**config.mk**
```make
export PLATFORM = asap7
export DESIGN_NAME = nibbler_io_ports_flat
export DESIGN_NICKNAME = d
export VERILOG_FILES = /design/src/rtl/nibbler_io_ports_if.sv /design/src/rtl/nibbler_io_ports.sv /design/src/flat_wrapper.sv
export SDC_FILE = /design/constraint.sdc
export NUM_CORES = 1
export LEC_CHECK = 0
export ABC_AREA = 1
export BUFFER_PORTS_ARGS = -buffer_cell BUFx2_ASAP7_75t_R
export CAP_MARGIN = 30
export CORE_ASPECT_RATIO = 1.75
export CORE_MARGIN = 1
export CORE_UTILIZATION = 32
export CORNER = TC
export CTS_CLUSTER_DIAMETER = 20
export DETAILED_ROUTE_END_ITERATION = 12
export SYNTH_ARGS = -nofsm -noshare
export SYNTH_HDL_FRONTEND = slang
export SYNTH_SLANG_ARGS = --single-unit
```
**constraint.sdc**
```tcl
# times in ps, capacitances in fF
create_clock -name clock_i -period 190 [get_ports clock_i]
set_input_delay 28.5 -clock clock_i [delete_from_list [all_inputs] [get_ports clock_i]]
set_output_delay 28.5 -clock clock_i [all_outputs]
set_load 5 [all_outputs]
```
**src/rtl/nibbler_io_ports_if.sv**
```systemverilog
// Decode/execute-side port bus for nibbler_io_ports: IN/OUT strobes, port select, data.
// Latency 1 cycle on rd_data/rd_valid; no backpressure, every strobe is accepted.
interface nibbler_io_ports_if #(
    parameter int DATA_W = 4,
    parameter int ADDR_W = 2
);
    logic [ADDR_W-1:0] port_sel;
    logic              in_en;
    logic              rd_mode;
    logic              out_en;
    logic [DATA_W-1:0] wr_data;
    logic [DATA_W-1:0] rd_data;
    logic              rd_valid;

    modport master (
        output port_sel,
        output in_en,
        output rd_mode,
        output out_en,
        output wr_data,
        input  rd_data,
        input  rd_valid
    );

    modport slave (
        input  port_sel,
        input  in_en,
        input  rd_mode,
        input  out_en,
        input  wr_data,
        output rd_data,
        output rd_valid
    );
endinterface

```
**src/rtl/nibbler_io_ports.sv**
```systemverilog
// Multi-port I/O for Nibbler: synchronised, debounced inputs with rising-edge latches, output latches.
// Reads/writes take effect on the strobe edge (1-cycle latency); no backpressure.
module nibbler_io_ports #(
    parameter int DATA_W     = 4,
    parameter int N_PORTS    = 4,
    parameter int ADDR_W     = 2,
    parameter int DEB_CYCLES = 4,
    parameter int CNT_W      = 3
) (
    input  logic                      clock_i,
    input  logic                      reset_i,
    input  logic [N_PORTS*DATA_W-1:0] pushbuttons_i,
    nibbler_io_ports_if.slave         bus,
    output logic [N_PORTS*DATA_W-1:0] ff_out_o,
    output logic [N_PORTS-1:0]        edge_pending_o
);

    localparam int               NB      = N_PORTS * DATA_W;
    localparam logic [CNT_W-1:0] CNT_MAX = CNT_W'(DEB_CYCLES - 1);

    logic [NB-1:0]             sync1_q;
    logic [NB-1:0]             sync2_q;
    logic [NB-1:0]             deb_q,  deb_d;
    logic [NB-1:0][CNT_W-1:0]  cnt_q,  cnt_d;
    logic [NB-1:0]             edge_q, edge_d;
    logic [NB-1:0]             rise;
    logic [NB-1:0]             clr_mask;
    logic [NB-1:0]             ff_out_q, ff_out_d;
    logic [DATA_W-1:0]         rd_data_q, rd_data_d;
    logic                      rd_valid_q, rd_valid_d;
    logic [N_PORTS-1:0]        port_hit;
    logic [DATA_W-1:0]         sel_lvl;
    logic [DATA_W-1:0]         sel_edge;

    // Per-bit debounce: the counter only advances while the synchronised input disagrees with d.
    always_comb begin
        deb_d = deb_q;
        cnt_d = '0;
        for (int b = 0; b < NB; b++) begin
            if (sync2_q[b] != deb_q[b]) begin
                if (cnt_q[b] == CNT_MAX) begin
                    deb_d[b] = sync2_q[b];
                end else begin
                    cnt_d[b] = cnt_q[b] + 1'b1;
                end
            end
        end
    end

    assign rise = deb_d & ~deb_q;

    // Out-of-range selects match no port, so reads return 0 and writes are dropped naturally.
    always_comb begin
        port_hit = '0;
        for (int p = 0; p < N_PORTS; p++) begin
            port_hit[p] = (bus.port_sel == ADDR_W'(p));
        end
    end

    always_comb begin
        sel_lvl  = '0;
        sel_edge = '0;
        clr_mask = '0;
        ff_out_d = ff_out_q;
        for (int p = 0; p < N_PORTS; p++) begin
            if (port_hit[p]) begin
                sel_lvl  = deb_q[p*DATA_W +: DATA_W];
                sel_edge = edge_q[p*DATA_W +: DATA_W];
                if (bus.in_en && bus.rd_mode) begin
                    clr_mask[p*DATA_W +: DATA_W] = '1;
                end
                if (bus.out_en) begin
                    ff_out_d[p*DATA_W +: DATA_W] = bus.wr_data;
                end
            end
        end
    end

    // A rise on the same edge as a clearing read wins, so no key press is lost.
    assign edge_d = (edge_q & ~clr_mask) | rise;

    always_comb begin
        rd_data_d  = rd_data_q;
        rd_valid_d = 1'b0;
        if (bus.in_en) begin
            rd_data_d  = bus.rd_mode ? sel_edge : sel_lvl;
            rd_valid_d = 1'b1;
        end
    end

    always_ff @(posedge clock_i) begin
        if (reset_i) begin
            sync1_q    <= '0;
            sync2_q    <= '0;
            deb_q      <= '0;
            cnt_q      <= '0;
            edge_q     <= '0;
            ff_out_q   <= '0;
            rd_data_q  <= '0;
            rd_valid_q <= 1'b0;
        end else begin
            sync1_q    <= pushbuttons_i;
            sync2_q    <= sync1_q;
            deb_q      <= deb_d;
            cnt_q      <= cnt_d;
            edge_q     <= edge_d;
            ff_out_q   <= ff_out_d;
            rd_data_q  <= rd_data_d;
            rd_valid_q <= rd_valid_d;
        end
    end

    always_comb begin
        edge_pending_o = '0;
        for (int p = 0; p < N_PORTS; p++) begin
            edge_pending_o[p] = |edge_q[p*DATA_W +: DATA_W];
        end
    end

    assign ff_out_o     = ff_out_q;
    assign bus.rd_data  = rd_data_q;
    assign bus.rd_valid = rd_valid_q;

endmodule

```
**src/flat_wrapper.sv**
```systemverilog
// flat-port wrapper written by rule: the top's interface ports become plain ports
module nibbler_io_ports_flat 
#(
    parameter int DATA_W     = 4,
    parameter int N_PORTS    = 4,
    parameter int ADDR_W     = 2,
    parameter int DEB_CYCLES = 4,
    parameter int CNT_W      = 3
)
  (clock_i, reset_i, pushbuttons_i, ff_out_o, edge_pending_o, bus_port_sel, bus_in_en, bus_rd_mode, bus_out_en, bus_wr_data, bus_rd_data, bus_rd_valid);
  nibbler_io_ports_if #(.DATA_W(DATA_W), .ADDR_W(ADDR_W)) bus_i ();
  input  logic clock_i;
  input  logic reset_i;
  input  logic [N_PORTS*DATA_W-1:0] pushbuttons_i;
  output logic [N_PORTS*DATA_W-1:0] ff_out_o;
  output logic [N_PORTS-1:0] edge_pending_o;
  input wire logic [$bits(bus_i.port_sel)-1:0] bus_port_sel;
  input wire logic [$bits(bus_i.in_en)-1:0] bus_in_en;
  input wire logic [$bits(bus_i.rd_mode)-1:0] bus_rd_mode;
  input wire logic [$bits(bus_i.out_en)-1:0] bus_out_en;
  input wire logic [$bits(bus_i.wr_data)-1:0] bus_wr_data;
  output wire logic [$bits(bus_i.rd_data)-1:0] bus_rd_data;
  output wire logic [$bits(bus_i.rd_valid)-1:0] bus_rd_valid;
  assign bus_i.port_sel = bus_port_sel;
  assign bus_i.in_en = bus_in_en;
  assign bus_i.rd_mode = bus_rd_mode;
  assign bus_i.out_en = bus_out_en;
  assign bus_i.wr_data = bus_wr_data;
  assign bus_rd_data = bus_i.rd_data;
  assign bus_rd_valid = bus_i.rd_valid;
  nibbler_io_ports #(.DATA_W(DATA_W), .N_PORTS(N_PORTS), .ADDR_W(ADDR_W), .DEB_CYCLES(DEB_CYCLES), .CNT_W(CNT_W)) u_core (.clock_i(clock_i), .reset_i(reset_i), .pushbuttons_i(pushbuttons_i), .bus(bus_i), .ff_out_o(ff_out_o), .edge_pending_o(edge_pending_o));
endmodule
```
**asap7_excerpts/config.mk**
```make
# Some lines of asap7/config.mk
# A value set with ?= is a default, which the design's own settings replace.
export DONT_USE_CELLS          = *x1p*_ASAP7* *xp*_ASAP7*
export DONT_USE_CELLS          += SDF* ICG*
export IO_PLACER_H             ?= M4
export IO_PLACER_V             ?= M5
export MIN_ROUTING_LAYER       ?= M2
export MIN_CLK_ROUTING_LAYER   ?= M4
export MAX_ROUTING_LAYER       ?= M7
```
**asap7_excerpts/tech.lef**
```lef
# Some lines of asap7/lef/asap7_tech_1x_201209.lef
LAYER M1
  TYPE ROUTING ;
  DIRECTION VERTICAL ;
  PITCH 0.036 ;
  WIDTH 0.018 ;
END M1
LAYER M2
  TYPE ROUTING ;
  DIRECTION HORIZONTAL ;
  WIDTH 0.018 ;
  PITCH 0.045 0.036 ;
END M2
LAYER M3
  TYPE ROUTING ;
  DIRECTION VERTICAL ;
  PITCH 0.036 ;
  WIDTH 0.018 ;
END M3
LAYER M4
  TYPE ROUTING ;
  DIRECTION HORIZONTAL ;
  PITCH 0.048 ;
  WIDTH 0.024 ;
END M4
LAYER M5
  TYPE ROUTING ;
  DIRECTION VERTICAL ;
  PITCH 0.048 ;
  WIDTH 0.024 ;
END M5
LAYER M6
  TYPE ROUTING ;
  DIRECTION HORIZONTAL ;
  PITCH 0.064 ;
  WIDTH 0.032 ;
END M6
LAYER M7
  TYPE ROUTING ;
  DIRECTION VERTICAL ;
  PITCH 0.064 ;
  WIDTH 0.032 ;
  TYPE ROUTING ;
  DIRECTION VERTICAL ;
END M7
# Some lines of asap7/lef/asap7sc7p5t_28_R_1x_220121a.lef
SITE asap7sc7p5t
  CLASS CORE ;
  SIZE 0.054 BY 0.270 ;
END asap7sc7p5t
```
**asap7_excerpts/setRC.tcl**
```tcl
# Some lines of asap7/setRC.tcl
# Resistance in kohm and capacitance in fF, per um of wire. Final timing uses extracted values instead.
set_layer_rc -layer M2 -resistance 4.62311E-02 -capacitance 1.84542E-01
set_layer_rc -layer M3 -resistance 3.63251E-02 -capacitance 1.53955E-01
set_layer_rc -layer M4 -resistance 2.03083E-02 -capacitance 1.89434E-01
set_layer_rc -layer M5 -resistance 1.93005E-02 -capacitance 1.71593E-01
set_layer_rc -layer M6 -resistance 1.18619E-02 -capacitance 1.76146E-01
set_layer_rc -layer M7 -resistance 1.25311E-02 -capacitance 1.47030E-01
set_wire_rc -signal -resistance 3.23151E-02 -capacitance 1.73323E-01
set_wire_rc -clock -resistance 5.13971E-02 -capacitance 1.44549E-01
```
**asap7_excerpts/cells.lib**
```liberty
/* Excerpt of the cell library that the flow read, with its values unchanged. It holds, for a
   selection of cell families, the type with the most total area after synthesis of the first run.
   It also covers part of the worst setup path after layout of the first run. Some of that path's
   arcs have their delay table, with only the index points near the path's slews and loads. Further
   tables are examples, with their first few index points only. Units and nominal conditions, the
   same in each file, are given once. Other cells, attributes and tables are omitted. */
/* asap7/lib/NLDM/asap7sc7p5t_INVBUF_RVT_TT_nldm_220122.lib.gz */
library (asap7sc7p5t_INVBUF_RVT_TT_nldm_211120) {
  delay_model : table_lookup;
  capacitive_load_unit (1,ff);
  leakage_power_unit : "1pW";
  time_unit : "1ps";
  voltage_unit : "1V";
  nom_temperature : 25;
  nom_voltage : 0.7;
  operating_conditions (PVT_0P7V_25C) {
    process : 1;
    temperature : 25;
    voltage : 0.7;
  }
  lu_table_template (delay_template_7x7_x1) {
    variable_1 : input_net_transition;
    variable_2 : total_output_net_capacitance;
  }
  cell (BUFx3_ASAP7_75t_R) {
    area : 0.08748;
    pin (Y) {
      direction : output;
      function : "A";
      timing () {
        related_pin : "A";
        timing_sense : positive_unate;
        timing_type : combinational;
        cell_rise (delay_template_7x7_x1) {
          index_1 ("20, 40");
          index_2 ("2.88, 5.76");
          values ( \
            "22.7706, 26.961", \
            "28.069, 32.3295" \
          );
        }
      }
    }
    pin (A) {
      direction : input;
      capacitance : 0.62959;
      rise_capacitance : 0.62959;
      fall_capacitance : 0.629566;
    }
  }
  cell (INVx1_ASAP7_75t_R) {
    area : 0.04374;
    leakage_power () {
      value : 51.1588;
    }
    pin (Y) {
      direction : output;
      function : "!A";
    }
    pin (A) {
      direction : input;
      capacitance : 0.619928;
      rise_capacitance : 0.619928;
      fall_capacitance : 0.619647;
    }
  }
}
/* asap7/lib/NLDM/asap7sc7p5t_SEQ_RVT_TT_nldm_220123.lib */
library (asap7sc7p5t_SEQ_RVT_TT_nldm_220123) {
  lu_table_template (delay_template_7x7) {
    variable_1 : input_net_transition;
    variable_2 : total_output_net_capacitance;
  }
  power_lut_template (passive_power_template_7x1) {
    variable_1 : input_transition_time;
  }
  cell (DFFHQNx1_ASAP7_75t_R) {
    area : 0.2916;
    leakage_power () {
      value : 229.737;
    }
    pin (QN) {
      direction : output;
      function : "IQN";
      timing () {
        related_pin : "CLK";
        timing_sense : non_unate;
        timing_type : rising_edge;
        cell_fall (delay_template_7x7) {
          index_1 ("10, 20");
          index_2 ("0.72, 1.44, 2.88");
          values ( \
            "47.1353, 52.3665, 60.6831", \
            "50.4067, 55.6394, 63.9543" \
          );
        }
      }
    }
    pin (CLK) {
      direction : input;
      capacitance : 0.474736;
      rise_capacitance : 0.474467;
      fall_capacitance : 0.474736;
      internal_power () {
        when : "(!D * !QN)";
        fall_power (passive_power_template_7x1) {
          index_1 ("5, 10");
          values ( \
            "0.573837, 0.570405" \
          );
        }
      }
    }
    pin (D) {
      direction : input;
      capacitance : 0.558822;
      rise_capacitance : 0.558822;
      fall_capacitance : 0.555706;
    }
    ff (IQN,IQNN) {
      clocked_on : "CLK";
      next_state : "!D";
    }
  }
}
/* asap7/lib/NLDM/asap7sc7p5t_SIMPLE_RVT_TT_nldm_211120.lib.gz */
library (asap7sc7p5t_SIMPLE_RVT_TT_nldm_211120) {
  lu_table_template (delay_template_7x7_x1) {
    variable_1 : input_net_transition;
    variable_2 : total_output_net_capacitance;
  }
  power_lut_template (power_template_7x7_x1) {
    variable_1 : input_transition_time;
    variable_2 : total_output_net_capacitance;
  }
  cell (AND2x2_ASAP7_75t_R) {
    area : 0.08748;
    pin (Y) {
      direction : output;
      function : "(A * B)";
      timing () {
        related_pin : "B";
        timing_sense : positive_unate;
        timing_type : combinational;
        cell_fall (delay_template_7x7_x1) {
          index_1 ("20, 40, 80");
          index_2 ("1.44, 2.88, 5.76");
          values ( \
            "24.3725, 27.4639, 32.7735", \
            "30.8326, 34.0313, 39.3245", \
            "39.9316, 43.3393, 48.9381" \
          );
        }
      }
    }
    pin (A) {
      direction : input;
      capacitance : 0.483326;
      rise_capacitance : 0.483326;
      fall_capacitance : 0.470103;
    }
    pin (B) {
      direction : input;
      capacitance : 0.526322;
      rise_capacitance : 0.526025;
      fall_capacitance : 0.526322;
    }
  }
  cell (NAND3x1_ASAP7_75t_R) {
    area : 0.16038;
    pin (Y) {
      direction : output;
      function : "(!A) + (!B) + (!C)";
      timing () {
        related_pin : "A";
        timing_sense : negative_unate;
        timing_type : combinational;
        cell_rise (delay_template_7x7_x1) {
          index_1 ("5, 10, 20");
          index_2 ("0.72, 1.44, 2.88");
          values ( \
            "9.71966, 12.912, 18.8652", \
            "11.3583, 14.5689, 20.5383", \
            "14.7133, 18.0417, 23.9237" \
          );
        }
      }
    }
    pin (A) {
      direction : input;
      capacitance : 1.29358;
      rise_capacitance : 1.29249;
      fall_capacitance : 1.29358;
    }
    pin (B) {
      direction : input;
      capacitance : 1.26033;
      rise_capacitance : 1.26033;
      fall_capacitance : 1.20717;
    }
    pin (C) {
      direction : input;
      capacitance : 1.208;
      rise_capacitance : 1.208;
      fall_capacitance : 1.14982;
    }
  }
  cell (NOR2x1_ASAP7_75t_R) {
    area : 0.08748;
    leakage_power () {
      value : 82.0628;
    }
    pin (Y) {
      direction : output;
      function : "(!A * !B)";
      internal_power () {
        related_pin : "B";
        rise_power (power_template_7x7_x1) {
          index_1 ("5, 10, 20");
          index_2 ("0.72, 1.44");
          values ( \
            "0.228081, 0.232551", \
            "0.22085, 0.227728", \
            "0.215885, 0.21955" \
          );
        }
      }
    }
    pin (A) {
      direction : input;
      capacitance : 1.00136;
      rise_capacitance : 0.963743;
      fall_capacitance : 1.00136;
    }
    pin (B) {
      direction : input;
      capacitance : 1.01718;
      rise_capacitance : 1.01718;
      fall_capacitance : 1.01471;
    }
  }
}
```
Cells and area after synthesis of the first run, for the excerpt's cell types
Instances and area: DFFHQNx1 (number 133, total area 38.783 µm²); NOR2x1 (number 50, total area 4.374 µm²); INVx1 (number 78, total area 3.412 µm²); AND2x2 (number 37, total area 3.237 µm²); NAND3x1 (number 4, total area 0.642 µm²); BUFx3 (number 5, total area 0.437 µm²); types not in the excerpt (19) (number 271, total area 28.650 µm²); total (number 578, total area 79.534 µm²).

Slew, load and delay along the final worst setup path of the first run
With extracted wires. A load is pins plus wire; the timer also models wire resistance, so a delay can differ from the table's value at that load.

Path type: reg-to-output. Launch clock arrival: 84.9 ps.

Arcs: DFFHQNx1 (pins CLK->QN, edges rise->fall, input wire delay 0.0 ps, slew at the input 14.2 ps, fanout 2, load 1.35 fF, cell delay 53.0 ps); AND2x2 (pins B->Y, edges fall->fall, input wire delay 0.1 ps, slew at the input 24.1 ps, fanout 1, load 1.34 fF, cell delay 25.4 ps); NAND3x1 (pins A->Y, edges fall->rise, input wire delay 0.1 ps, slew at the input 9.7 ps, fanout 1, load 1.20 fF, cell delay 13.4 ps); BUFx3 (pins A->Y, edges rise->rise, input wire delay 0.2 ps, slew at the input 26.7 ps, fanout 1, load 5.19 fF, cell delay 27.6 ps).

Arrival: 205.4 ps. Required time: 161.5 ps. Path slack: -43.9 ps.

==> reports/summary.txt, run 1 <==
Number of distinct library cells after synthesis - 25
Number of setup violations in the final report - 25
Standard cell core area - 244 um^2
Initial standard-cell utilization of the core - 32.6%
Worst ir drop on vdd - 0.00628 V
Hold Crit Class - in2reg
# nets final - 761
Static power due to leakage - 0.0963 uW
Capturing element type of the critical path - primary output
Pin count of the biggest net entering global routing - 54
P&R area growth vs syn - 26.4%
Post-synthesis instance total - 578
Detailed router's first-iteration violation count - 44
Failing checks - negative setup slack
Final worst path period share - 123%
Detail Route Antenna Nets - 0
Minimum clock period after layout - 234 ps
H-tree depth reported by CTS - 4
Final cell area excluding filler cells - 101 um^2
R2R cell count - 7
Critical Path RT - 162 ps
Number of rows created at floorplan - 76
Vertical die dimension - 22.9 um
Die Footprint - 318 um^2
Source of the worst hold timing path - bus_rd_mode
Register-to-register setup slack - 8 ps
Startpoint of the most critical setup path - u_core.edge_q[8]
Clock latency on the worst-skew pair - 85 ps
M4 Wirelength - 63 um
Post-detailed-route wirelength per cell - 1.60 um
Wire length on M3 - 796 um
Worst Clk Skew - 7.16 ps
Total vias in the final route - 5060
Flop and latch count out of synthesis - 133
Fmax - 4280 MHz
Clock Root Buffer - BUFx4
Portion of the post-synthesis area used by sequential elements - 48.8%
Setup TNS - -398 ps
Count of TritonRoute iterations in the first routing pass - 4
WL M2 - 530 um
Post-detailed-route via-to-cell ratio - 5.64
Number of maximum-capacitance violations - 0
Detailed-route DRC error count - 0
Final core area utilization - 41.2%
Category of the most critical setup path - reg2out
Ports placed on the boundary - 52
Antenna cell count - 0
Levels on crit path - 3
Slowest stage cell on the critical path - DFFHQNx1
Startpoint type of the worst setup path - flip-flop
Top delay family on crit path - flip-flops
Hold Violations, Final - 0
Synth warnings - 1
Worst reg2reg endpoint - u_core.bus.rd_data[0]
Arrival time of data at the critical path endpoint - 205 ps
Worst slew slack as a fraction of its limit - 61.1%
Chain of cells forming the critical path - AND2x2 > NAND3x1 > BUFx3
Fill cell total of the finished layout - 1177
Total congestion overflow - 0
Wire length of the first global-routing pass - 2370 um
Total CTS buffers - 17
CP endpoint - edge_pending_o[2]
Total Routed Length - 1440 um
Crit-path max cell delay - 53 ps
Clock tree from TritonCTS - done
Post-CTS clock slew at the launch and capture registers of the worst setup and hold paths - 14 ps
Net Count, Synth - 605
Vias in the first global route - 5295
Combined buffer and inverter count along the critical path - 1
Maximum fanout encountered on the critical timing path - 2
Per-instance average area after synthesis - 0.138 um^2
Outcome - finished, violations left
Global-route total usage across every layer - 5.89%
Num Clock Sinks - 133
Unrepaired setup endpoints after global routing - yes
R2r startpoint - u_core.edge_q[4]
Worst-case setup margin in the final layout - -43.9 ps
Number of slew-limit violations in the final report - 0
PortBufs - 51
Slew at the pin closest to its max-slew limit - 125 ps
Routability congestion estimate from global placement - 0.538
Placement Cell Area - 88.8 um^2
Horizontal extent of the die - 13.9 um
Final-layout worst hold slack - 5.19 ps
Area of the mapped netlist - 79.5 um^2
PwrDens - 18700 nW/um^2
Bufs on Longest Clock Path - 2
Layout cell share with drive strength beyond 1 - 39.7%
Post-detailed-placement half-perimeter wirelength - 1080 um
[cells in the mapped netlist]
library cell	instances	area share (%)
AND2x2	37	4.1
AND3x1	36	4.0
AO21x1	16	1.8
AOI211x1	16	3.5
AOI21x1	24	3.5
BUFx12f	1	0.33
BUFx2	11	1.0
BUFx3	5	0.55
BUFx6f	4	0.73
DFFHQNx1	133	49
INVx1	78	4.3
INVx2	1	0.073
INVx3	1	0.092
INVx5	1	0.13
NAND2x1	36	4.0
NAND2x2	4	0.73
NAND3x1	4	0.81
NOR2x1	50	5.5
NOR3x1	12	2.4
OA211x2	16	2.3
OA21x2	32	4.1
OAI21x1	4	0.59
OAI22x1	8	1.5
OR2x2	16	1.8
OR3x1	32	3.5
[layer usage]
layer / part of all wire [%] / global-route usage, %
M7: 0 / 0
M4: 4.4 / 1.81
M2: 37 / 11.0
M6: 0 / 0
M3: 55 / 13.2
M5: 3.3 / 2.45
[worst min-delay path: stages]
cell and delay (ps):
BUFx2 14, BUFx2 17, NOR2x1 21, OAI21x1 12
AOI21x1 10
[report_power, final]
group | total [uW] | internal [uW] | switching [uW]
sequential | 861 | 851 | 10.5
combinational | 131 | 60.9 | 70.2
clock | 886 | 562 | 324
[repair_timing]
action / in CTS / in global routing
pin swaps: 1 / 2
resized for setup: 25 / 0
endpoints found under the hold margin: 21 / 0
endpoints found under the setup margin: 25 / 25
hold buffers: 51 / 0
setup buffers: 17 / 8
[state kept, by name, summed over array words and instances, names as in the netlist]
register	cells
u_core.sync2_q	16
u_core.deb_q	16
u_core.cnt_q	48
u_core.bus.rd_data	4
u_core.ff_out_o	16
u_core.edge_q	16
u_core.sync1_q	16
u_core.bus.rd_valid	1
[how the worst min path moves through the flow]
| stage | slack (ps) | cells after the start | end |
|---|---|---|---|
| 2_1_floorplan | 36 | 1 | u_core.sync1_q[10] |
| 3_3_place_gp | 49 | 1 | u_core.sync2_q[4] |
| 3_5_place_dp | 49 | 1 | u_core.sync2_q[13] |
| 4_1_cts | 3 | 5 | u_core.bus.rd_data[0] |
| 5_1_grt | 3 | 5 | u_core.bus.rd_data[3] |
| 6_report | 5 | 5 | u_core.bus.rd_data[0] |
[cell usage in the layout (no fill, tap or decap), types with 4 or more instances in the layout]
master      n
OA211x2    16
OA21x2     32
NAND3x1     4
NOR2x1     50
AOI21x1    24
OAI21x1     4
BUFx10     21
NAND2x1    36
INVx3       4
OR2x2      16
INVx1      78
BUFx6f      8
OR3x1      32
DFFHQNx1  133
NAND2x2     4
AND3x1     36
BUFx2      78
AND2x2     37
OAI22x1     8
BUFx3      73
AOI211x1   16
AO21x1     16
NOR3x1     12
[kinds of logic after synthesis]
group	after synthesis	synth area share [%]
compound gates	116	17.3
buf+inv	102	7.20
flops	133	48.8
simple gates	227	26.7
[final cells by class]
class	instances	area (um^2)	area share [%]
flip-flops and latches	133	38.8	38.6
multi-input cells	343	35.0	34.8
repair buffers	158	13.2	13.1
clock buffers	26	5.13	5.11
well taps	152	4.43	4.41
inverters	81	3.65	3.63
clock inverters	4	0.321	0.319
[through the flow]
stage	setup WS, ps	total power (uW)	std cells
floorplan	20.4	970	578
detailed placement	-8.33	996	791
finish	-43.9	1880	897
global placement	-3.39	994	791
CTS	-48.3	1890	889
global route	-57.2	1920	897
Note: power is estimated with default switching activity, not from simulation.
==> run 2, diff against run 1 <==
--- a/config.mk
+++ b/config.mk
@@ -14,6 +14,7 @@
 export CORNER = TC
 export CTS_CLUSTER_DIAMETER = 20
 export DETAILED_ROUTE_END_ITERATION = 12
+export PLACE_DENSITY = 0.5
 export SYNTH_ARGS = -nofsm -noshare
 export SYNTH_HDL_FRONTEND = slang
 export SYNTH_SLANG_ARGS = --single-unit
==> run 2 against run 1 <==
  * The flow still finishes with violations (negative setup slack)
  * Clock skew down 1.6 ps
  * Power up 8.3%
  * Combinational power about the same
  * Design area up 0.70%
  * Sequential share of layout area down 0.27 points
  * Global-route usage up 0.075 points
  * Core utilization up 0.29 points
  * Via count up 0.69%
  * Largest power group unchanged
==> reports/summary.txt, run 2 (synthesis results as in run 1) <==
Maximum fanout encountered on the critical timing path - 2
Capturing element type of the critical path - primary output
Minimum clock period after layout - 236 ps
Number of slew-limit violations in the final report - 0
Antenna cell count - 0
Routability congestion estimate from global placement - 0.547
Horizontal extent of the die - 13.9 um
Static power due to leakage - 0.0971 uW
Final-layout worst hold slack - 6.41 ps
Number of maximum-capacitance violations - 0
Detail Route Antenna Nets - 0
Standard cell core area - 244 um^2
Count of TritonRoute iterations in the first routing pass - 3
Arrival time of data at the critical path endpoint - 207 ps
Global-route total usage across every layer - 5.97%
H-tree depth reported by CTS - 4
WL M2 - 528 um
Initial standard-cell utilization of the core - 32.6%
Clock latency on the worst-skew pair - 85 ps
Pin count of the biggest net entering global routing - 54
Slew at the pin closest to its max-slew limit - 133 ps
Vias in the first global route - 5307
M4 Wirelength - 84 um
Worst-case setup margin in the final layout - -45.7 ps
Bufs on Longest Clock Path - 2
Wire length on M3 - 791 um
Wire length of the first global-routing pass - 2410 um
Worst Clk Skew - 5.55 ps
Unrepaired setup endpoints after global routing - yes
Worst ir drop on vdd - 0.00928 V
Layout cell share with drive strength beyond 1 - 39.4%
# nets final - 755
Post-detailed-route via-to-cell ratio - 5.71
Hold Crit Class - in2reg
Total congestion overflow - 0
Ports placed on the boundary - 52
Flip-flop count of the largest register, all copies and words added - 48
Clock tree from TritonCTS - done
Post-CTS clock slew at the launch and capture registers of the worst setup and hold paths - 17 ps
Post-detailed-placement half-perimeter wirelength - 1070 um
Outcome - finished, violations left
Setup TNS - -445 ps
Number of setup violations in the final report - 25
Num Clock Sinks - 133
Final worst path period share - 124%
Total CTS buffers - 17
Final non-filler cell total - 893
Vertical die dimension - 22.9 um
Detailed-route DRC error count - 0
Fill cell total of the finished layout - 1197
P&R area growth vs syn - 27.2%
PwrDens - 20100 nW/um^2
Category of the most critical setup path - reg2out
Total Routed Length - 1450 um
Post-detailed-route wirelength per cell - 1.62 um
Fmax - 4240 MHz
Startpoint type of the worst setup path - flip-flop
Most common cell after layout, fill and taps aside - DFFHQNx1
Commonest non-fill, non-tap cells in the layout - 133 x DFFHQNx1, 78 x INVx1, 78 x BUFx2
Number of rows created at floorplan - 76
Cell count after placement - 794
Total vias in the final route - 5095
Worst slew slack as a fraction of its limit - 58.5%
Final core area utilization - 41.5%
Clock Root Buffer - BUFx4
Critical Path RT - 162 ps
Die Footprint - 318 um^2
Most flops, register - u_core.cnt_q
Hold Violations, Final - 0
PortBufs - 51
Failing checks - negative setup slack
Detailed router's first-iteration violation count - 73
## run 2: routing by layer
| layer | track usage [%] | vias up | part of all wire (%) |
|---|---|---|---|
| M1 | - | 2183 | - |
| M2 | 10.9 | 2729 | 36 |
| M3 | 13.4 | 148 | 55 |
| M4 | 2.34 | 35 | 5.8 |
| M5 | 2.22 | 0 | 3.0 |
| M6 | 0 | 0 | 0 |
| M7 | 0 | - | 0 |
## run 2: final cells by class
type,count,area [um^2],share of cell area (%)
clock buffers,23,5.76,5.69
clock inverters,9,0.816,0.807
inverters,81,3.65,3.60
multi-input cells,343,35.0,34.6
flip-flops and latches,133,38.8,38.3
well taps,152,4.43,4.38
repair buffers,152,12.7,12.6
## run 2: timing repair
| action | CTS | global route |
|---|---|---|
| pin swaps | 2 | 2 |
| endpoints found under the setup margin | 25 | 25 |
| hold buffers | 52 | 0 |
| resized for setup | 25 | 0 |
| endpoints found under the hold margin | 21 | 0 |
| setup buffers | 13 | 2 |
## run 2: final timing paths
check,slack [ps],endpoint,cells after the start,startpoint
worst max-delay path,-46,edge_pending_o[1],3,u_core.edge_q[4]
worst min register to register,45,u_core.sync2_q[13],1,u_core.sync1_q[13]
worst min-delay path,6,u_core.ff_out_o[15],4,bus_wr_data[3]
worst max register to register,11,u_core.bus.rd_data[2],6,u_core.deb_q[6]
## run 2: through the flow
step	setup WS, ps	total power, uW	instance area, um^2
after global routing	-58.2	2080	101
final	-45.7	2030	101
after detailed placement	-3.08	998	89.2
after floorplan	20.4	970	79.5
after CTS	-51.3	2050	101
after global placement	-0.493	997	89.2
## run 2: report_power, final
group | switching (uW) | internal [uW]
Sequential | 10.3 | 850
Clock | 367 | 676
Combinational | 70.3 | 61.6
## run 2: worst max-delay path, stage by stage, from the launching register on
cell      delay (ps)
DFFHQNx1          55
AND2x2            27
NAND3x1           13
BUFx3             28
==> run 3, diff against run 2 <==
--- a/config.mk
+++ b/config.mk
@@ -5,16 +5,15 @@
 export SDC_FILE = /design/constraint.sdc
 export NUM_CORES = 1
 export LEC_CHECK = 0
-export ABC_AREA = 1
 export BUFFER_PORTS_ARGS = -buffer_cell BUFx2_ASAP7_75t_R
 export CAP_MARGIN = 30
 export CORE_ASPECT_RATIO = 1.75
 export CORE_MARGIN = 1
-export CORE_UTILIZATION = 32
+export CORE_UTILIZATION = 50
 export CORNER = TC
 export CTS_CLUSTER_DIAMETER = 20
 export DETAILED_ROUTE_END_ITERATION = 12
-export PLACE_DENSITY = 0.5
+export PLACE_DENSITY = 0.71
 export SYNTH_ARGS = -nofsm -noshare
 export SYNTH_HDL_FRONTEND = slang
 export SYNTH_SLANG_ARGS = --single-unit
==> run 3 against run 2 <==
  * The run still ends with negative setup slack unresolved
  * Register-to-register slack worse by 15 ps
  * Die area shrank 34%
  * Clock-buffer cell count rose by 3
  * Global-route usage rose by 2.4 points
==> reports/summary.txt, run 3 <==
H-tree depth reported by CTS - 4
Layout cell share with drive strength beyond 1 - 50.7%
Commonest non-fill, non-tap cells in the layout - 132 x DFFHQNx1, 107 x BUFx3, 85 x BUFx2
Per-instance average area after synthesis - 0.139 um^2
Standard cell core area - 151 um^2
Combined area of the multi-input logic cells - 32.5 um^2
Outcome - finished, violations left
Post-detailed-route wirelength per cell - 1.55 um
Capturing element type of the critical path - primary output
Post-CTS clock slew at the launch and capture registers of the worst setup and hold paths - 15 ps
PortBufs - 51
Hold Violations, Final - 0
Slew at the pin closest to its max-slew limit - 77.1 ps
Most common cell in the synthesized netlist - DFFHQNx1
Critical Path RT - 162 ps
Detailed router's first-iteration violation count - 102
Crit-path max cell delay - 56 ps
Synth warnings - 1
Wire length of the first global-routing pass - 2260 um
Initial standard-cell utilization of the core - 50.9%
Number of distinct library cells after synthesis - 20
Final worst path period share - 125%
Setup TNS - -442 ps
Most flops, register - u_core.cnt_q
Final-layout worst hold slack - 13.9 ps
Detailed-route DRC error count - 0
Clock Root Buffer - BUFx4
Die Footprint - 210 um^2
Flip-flop count of the largest register, all copies and words added - 48
Number of slew-limit violations in the final report - 0
Maximum fanout encountered on the critical timing path - 2
Post-synthesis async set-or-reset flop share - 0%
Net Count, Synth - 582
P&R area growth vs syn - 30.5%
Horizontal extent of the die - 11.4 um
Number of rows created at floorplan - 60
Number of maximum-capacitance violations - 0
Hold Crit Class - in2reg
Antenna cell count - 0
Static power due to leakage - 0.103 uW
Worst ir drop on vdd - 0.0107 V
Largest cells by area after synthesis - DFFHQNx1 50%, OA211x2 9.5%, XOR2x2 6.7%
Num Clock Sinks - 133
Routability congestion estimate from global placement - 0.603
Unrepaired setup endpoints after global routing - yes
Final cell area excluding filler cells - 101 um^2
Post-detailed-route via-to-cell ratio - 5.98
Global-route total usage across every layer - 8.38%
Portion of the post-synthesis area used by sequential elements - 50.4%
Flop and latch count out of synthesis - 133
Area fraction of the dominant cell type after synthesis - 50.4%
Number of setup violations in the final report - 29
Area of the mapped netlist - 77.0 um^2
Sequential cell area in the final layout - 38.8 um^2
PwrDens - 19000 nW/um^2
Total Routed Length - 1370 um
Count of TritonRoute iterations in the first routing pass - 4
Total congestion overflow - 0
Clock latency on the worst-skew pair - 83 ps
Ys flop type - DFFHQNx1
Category of the most critical setup path - reg2out
Total CTS buffers - 17
Worst-case setup margin in the final layout - -47.0 ps
WL M2 - 461 um
Post-synthesis instance total - 555
Total vias in the final route - 5281
Fmax - 4220 MHz
Detail Route Antenna Nets - 0
Cell accounting for the most synthesized area - DFFHQNx1
Final core area utilization - 66.4%
Fill cell total of the finished layout - 741
Slowest stage cell on the critical path - DFFHQNx1
Bufs on Longest Clock Path - 2
Minimum clock period after layout - 237 ps
Clock tree from TritonCTS - done
Worst Clk Skew - 5.12 ps
Wire length on M3 - 762 um
Placement Cell Area - 85.4 um^2
M4 Wirelength - 82 um
Vertical die dimension - 18.4 um
Post-detailed-placement half-perimeter wirelength - 944 um
Ports placed on the boundary - 52
Startpoint type of the worst setup path - flip-flop
Arrival time of data at the critical path endpoint - 209 ps
# nets final - 777
Pin count of the biggest net entering global routing - 36
Worst slew slack as a fraction of its limit - 75.9%
Vias in the first global route - 5161
Most common cell after layout, fill and taps aside - DFFHQNx1
Failing checks - negative setup slack
Chain of cells forming the critical path - AND4x1 > INVx1 > BUFx3
Commonest cells post-synth - 133 x DFFHQNx1, 83 x INVx1, 63 x OA211x2
-- run 3: cell types whose count changed in the layout (fill, tap and decap cells not counted), sizes merged, moves of 5 or more --
| cell | previous run | this run |
|---|---|---|
| NOR3 | 12 | 0 |
| AO21 | 16 | 4 |
| BUF | 175 | 224 |
| AOI211 | 16 | 0 |
| AND4 | 0 | 8 |
| OA21 | 32 | 16 |
| OAI22 | 8 | 0 |
| NAND2 | 40 | 45 |
| OR2 | 16 | 1 |
| XOR2 | 0 | 32 |
| NOR2 | 50 | 36 |
| AOI21 | 24 | 0 |
| OA211 | 16 | 63 |
-- run 3: routing by layer --
layer  share of wire [%]  vias up  track usage (%)
M6                     0        0                0
M3                    56      203             18.6
M5                   4.6        0             3.83
M1                     -     2205                -
M7                     0        -                0
M2                    34     2811             15.6
M4                   6.0       62             2.56
-- run 3: area by class of cell --
class                   instances  share of cell area (%)
clock inverters                 6                   0.609
inverters                      85                    3.76
multi-input cells             315                    32.3
well taps                     120                    3.48
repair buffers                198                    16.3
flip-flops and latches        133                    38.6
clock buffers                  26                    4.89
-- run 3: cell families (layout without fill, tap and decap cells) --
family / count (synthesis) / after routing / synth area share (%)
AOI/OAI and AO/OA: 87 / 87 / 12.9
xor gates and xnor gates: 32 / 32 / 6.66
buffers and inverters: 107 / 315 / 7.55
DFF: 133 / 133 / 50.4
and+or+nand+nor: 196 / 196 / 22.6
-- run 3: timing repair --
| item | CTS | global route |
|---|---|---|
| pin swaps | 18 | 16 |
| endpoints found under the hold margin | 49 | 0 |
| resized for setup | 26 | 2 |
| hold buffers | 59 | 0 |
| setup buffers | 43 | 16 |
| gates cloned | 0 | 0 |
| endpoints found under the setup margin | 29 | 29 |
-- run 3: worst paths after layout --
path,from,cells past startpoint,to,slack (ps)
worst min-delay path,bus_in_en,4,u_core.bus.rd_data[0],14
worst min register to register,u_core.sync1_q[14],1,u_core.sync2_q[14],46
worst max register to register,u_core.edge_q[14],5,u_core.bus.rd_data[2],-4
worst max-delay path,u_core.edge_q[8],3,edge_pending_o[2],-47
-- run 3: metrics by stage --
| stage | cells | worst slack (ps) | power [uW] |
|---|---|---|---|
| 2_1_floorplan | 555 | 8.64 | 981 |
| 3_3_place_gp | 737 | -6.60 | 1010 |
| 3_5_place_dp | 737 | -9.42 | 1010 |
| 4_1_cts | 871 | -48.4 | 1910 |
| 5_1_grt | 883 | -57.5 | 1950 |
| 6_report | 883 | -47.0 | 1910 |
-- run 3: power breakdown --
part | internal (uW) | switching [uW] | leakage [uW]
logic | 86.2 | 73.3 | 0.0655
clock network | 540 | 345 | 0.00795
registers | 852 | 11.0 | 0.0295
total | 1480 | 429 | 0.103
-- run 3: critical path: cells and delay by family, from the launching register on --
family                 cells  cell delay [ps]
flip-flops                 1               56
AND/OR/NAND/NOR            1               36
buffers and inverters      2               33
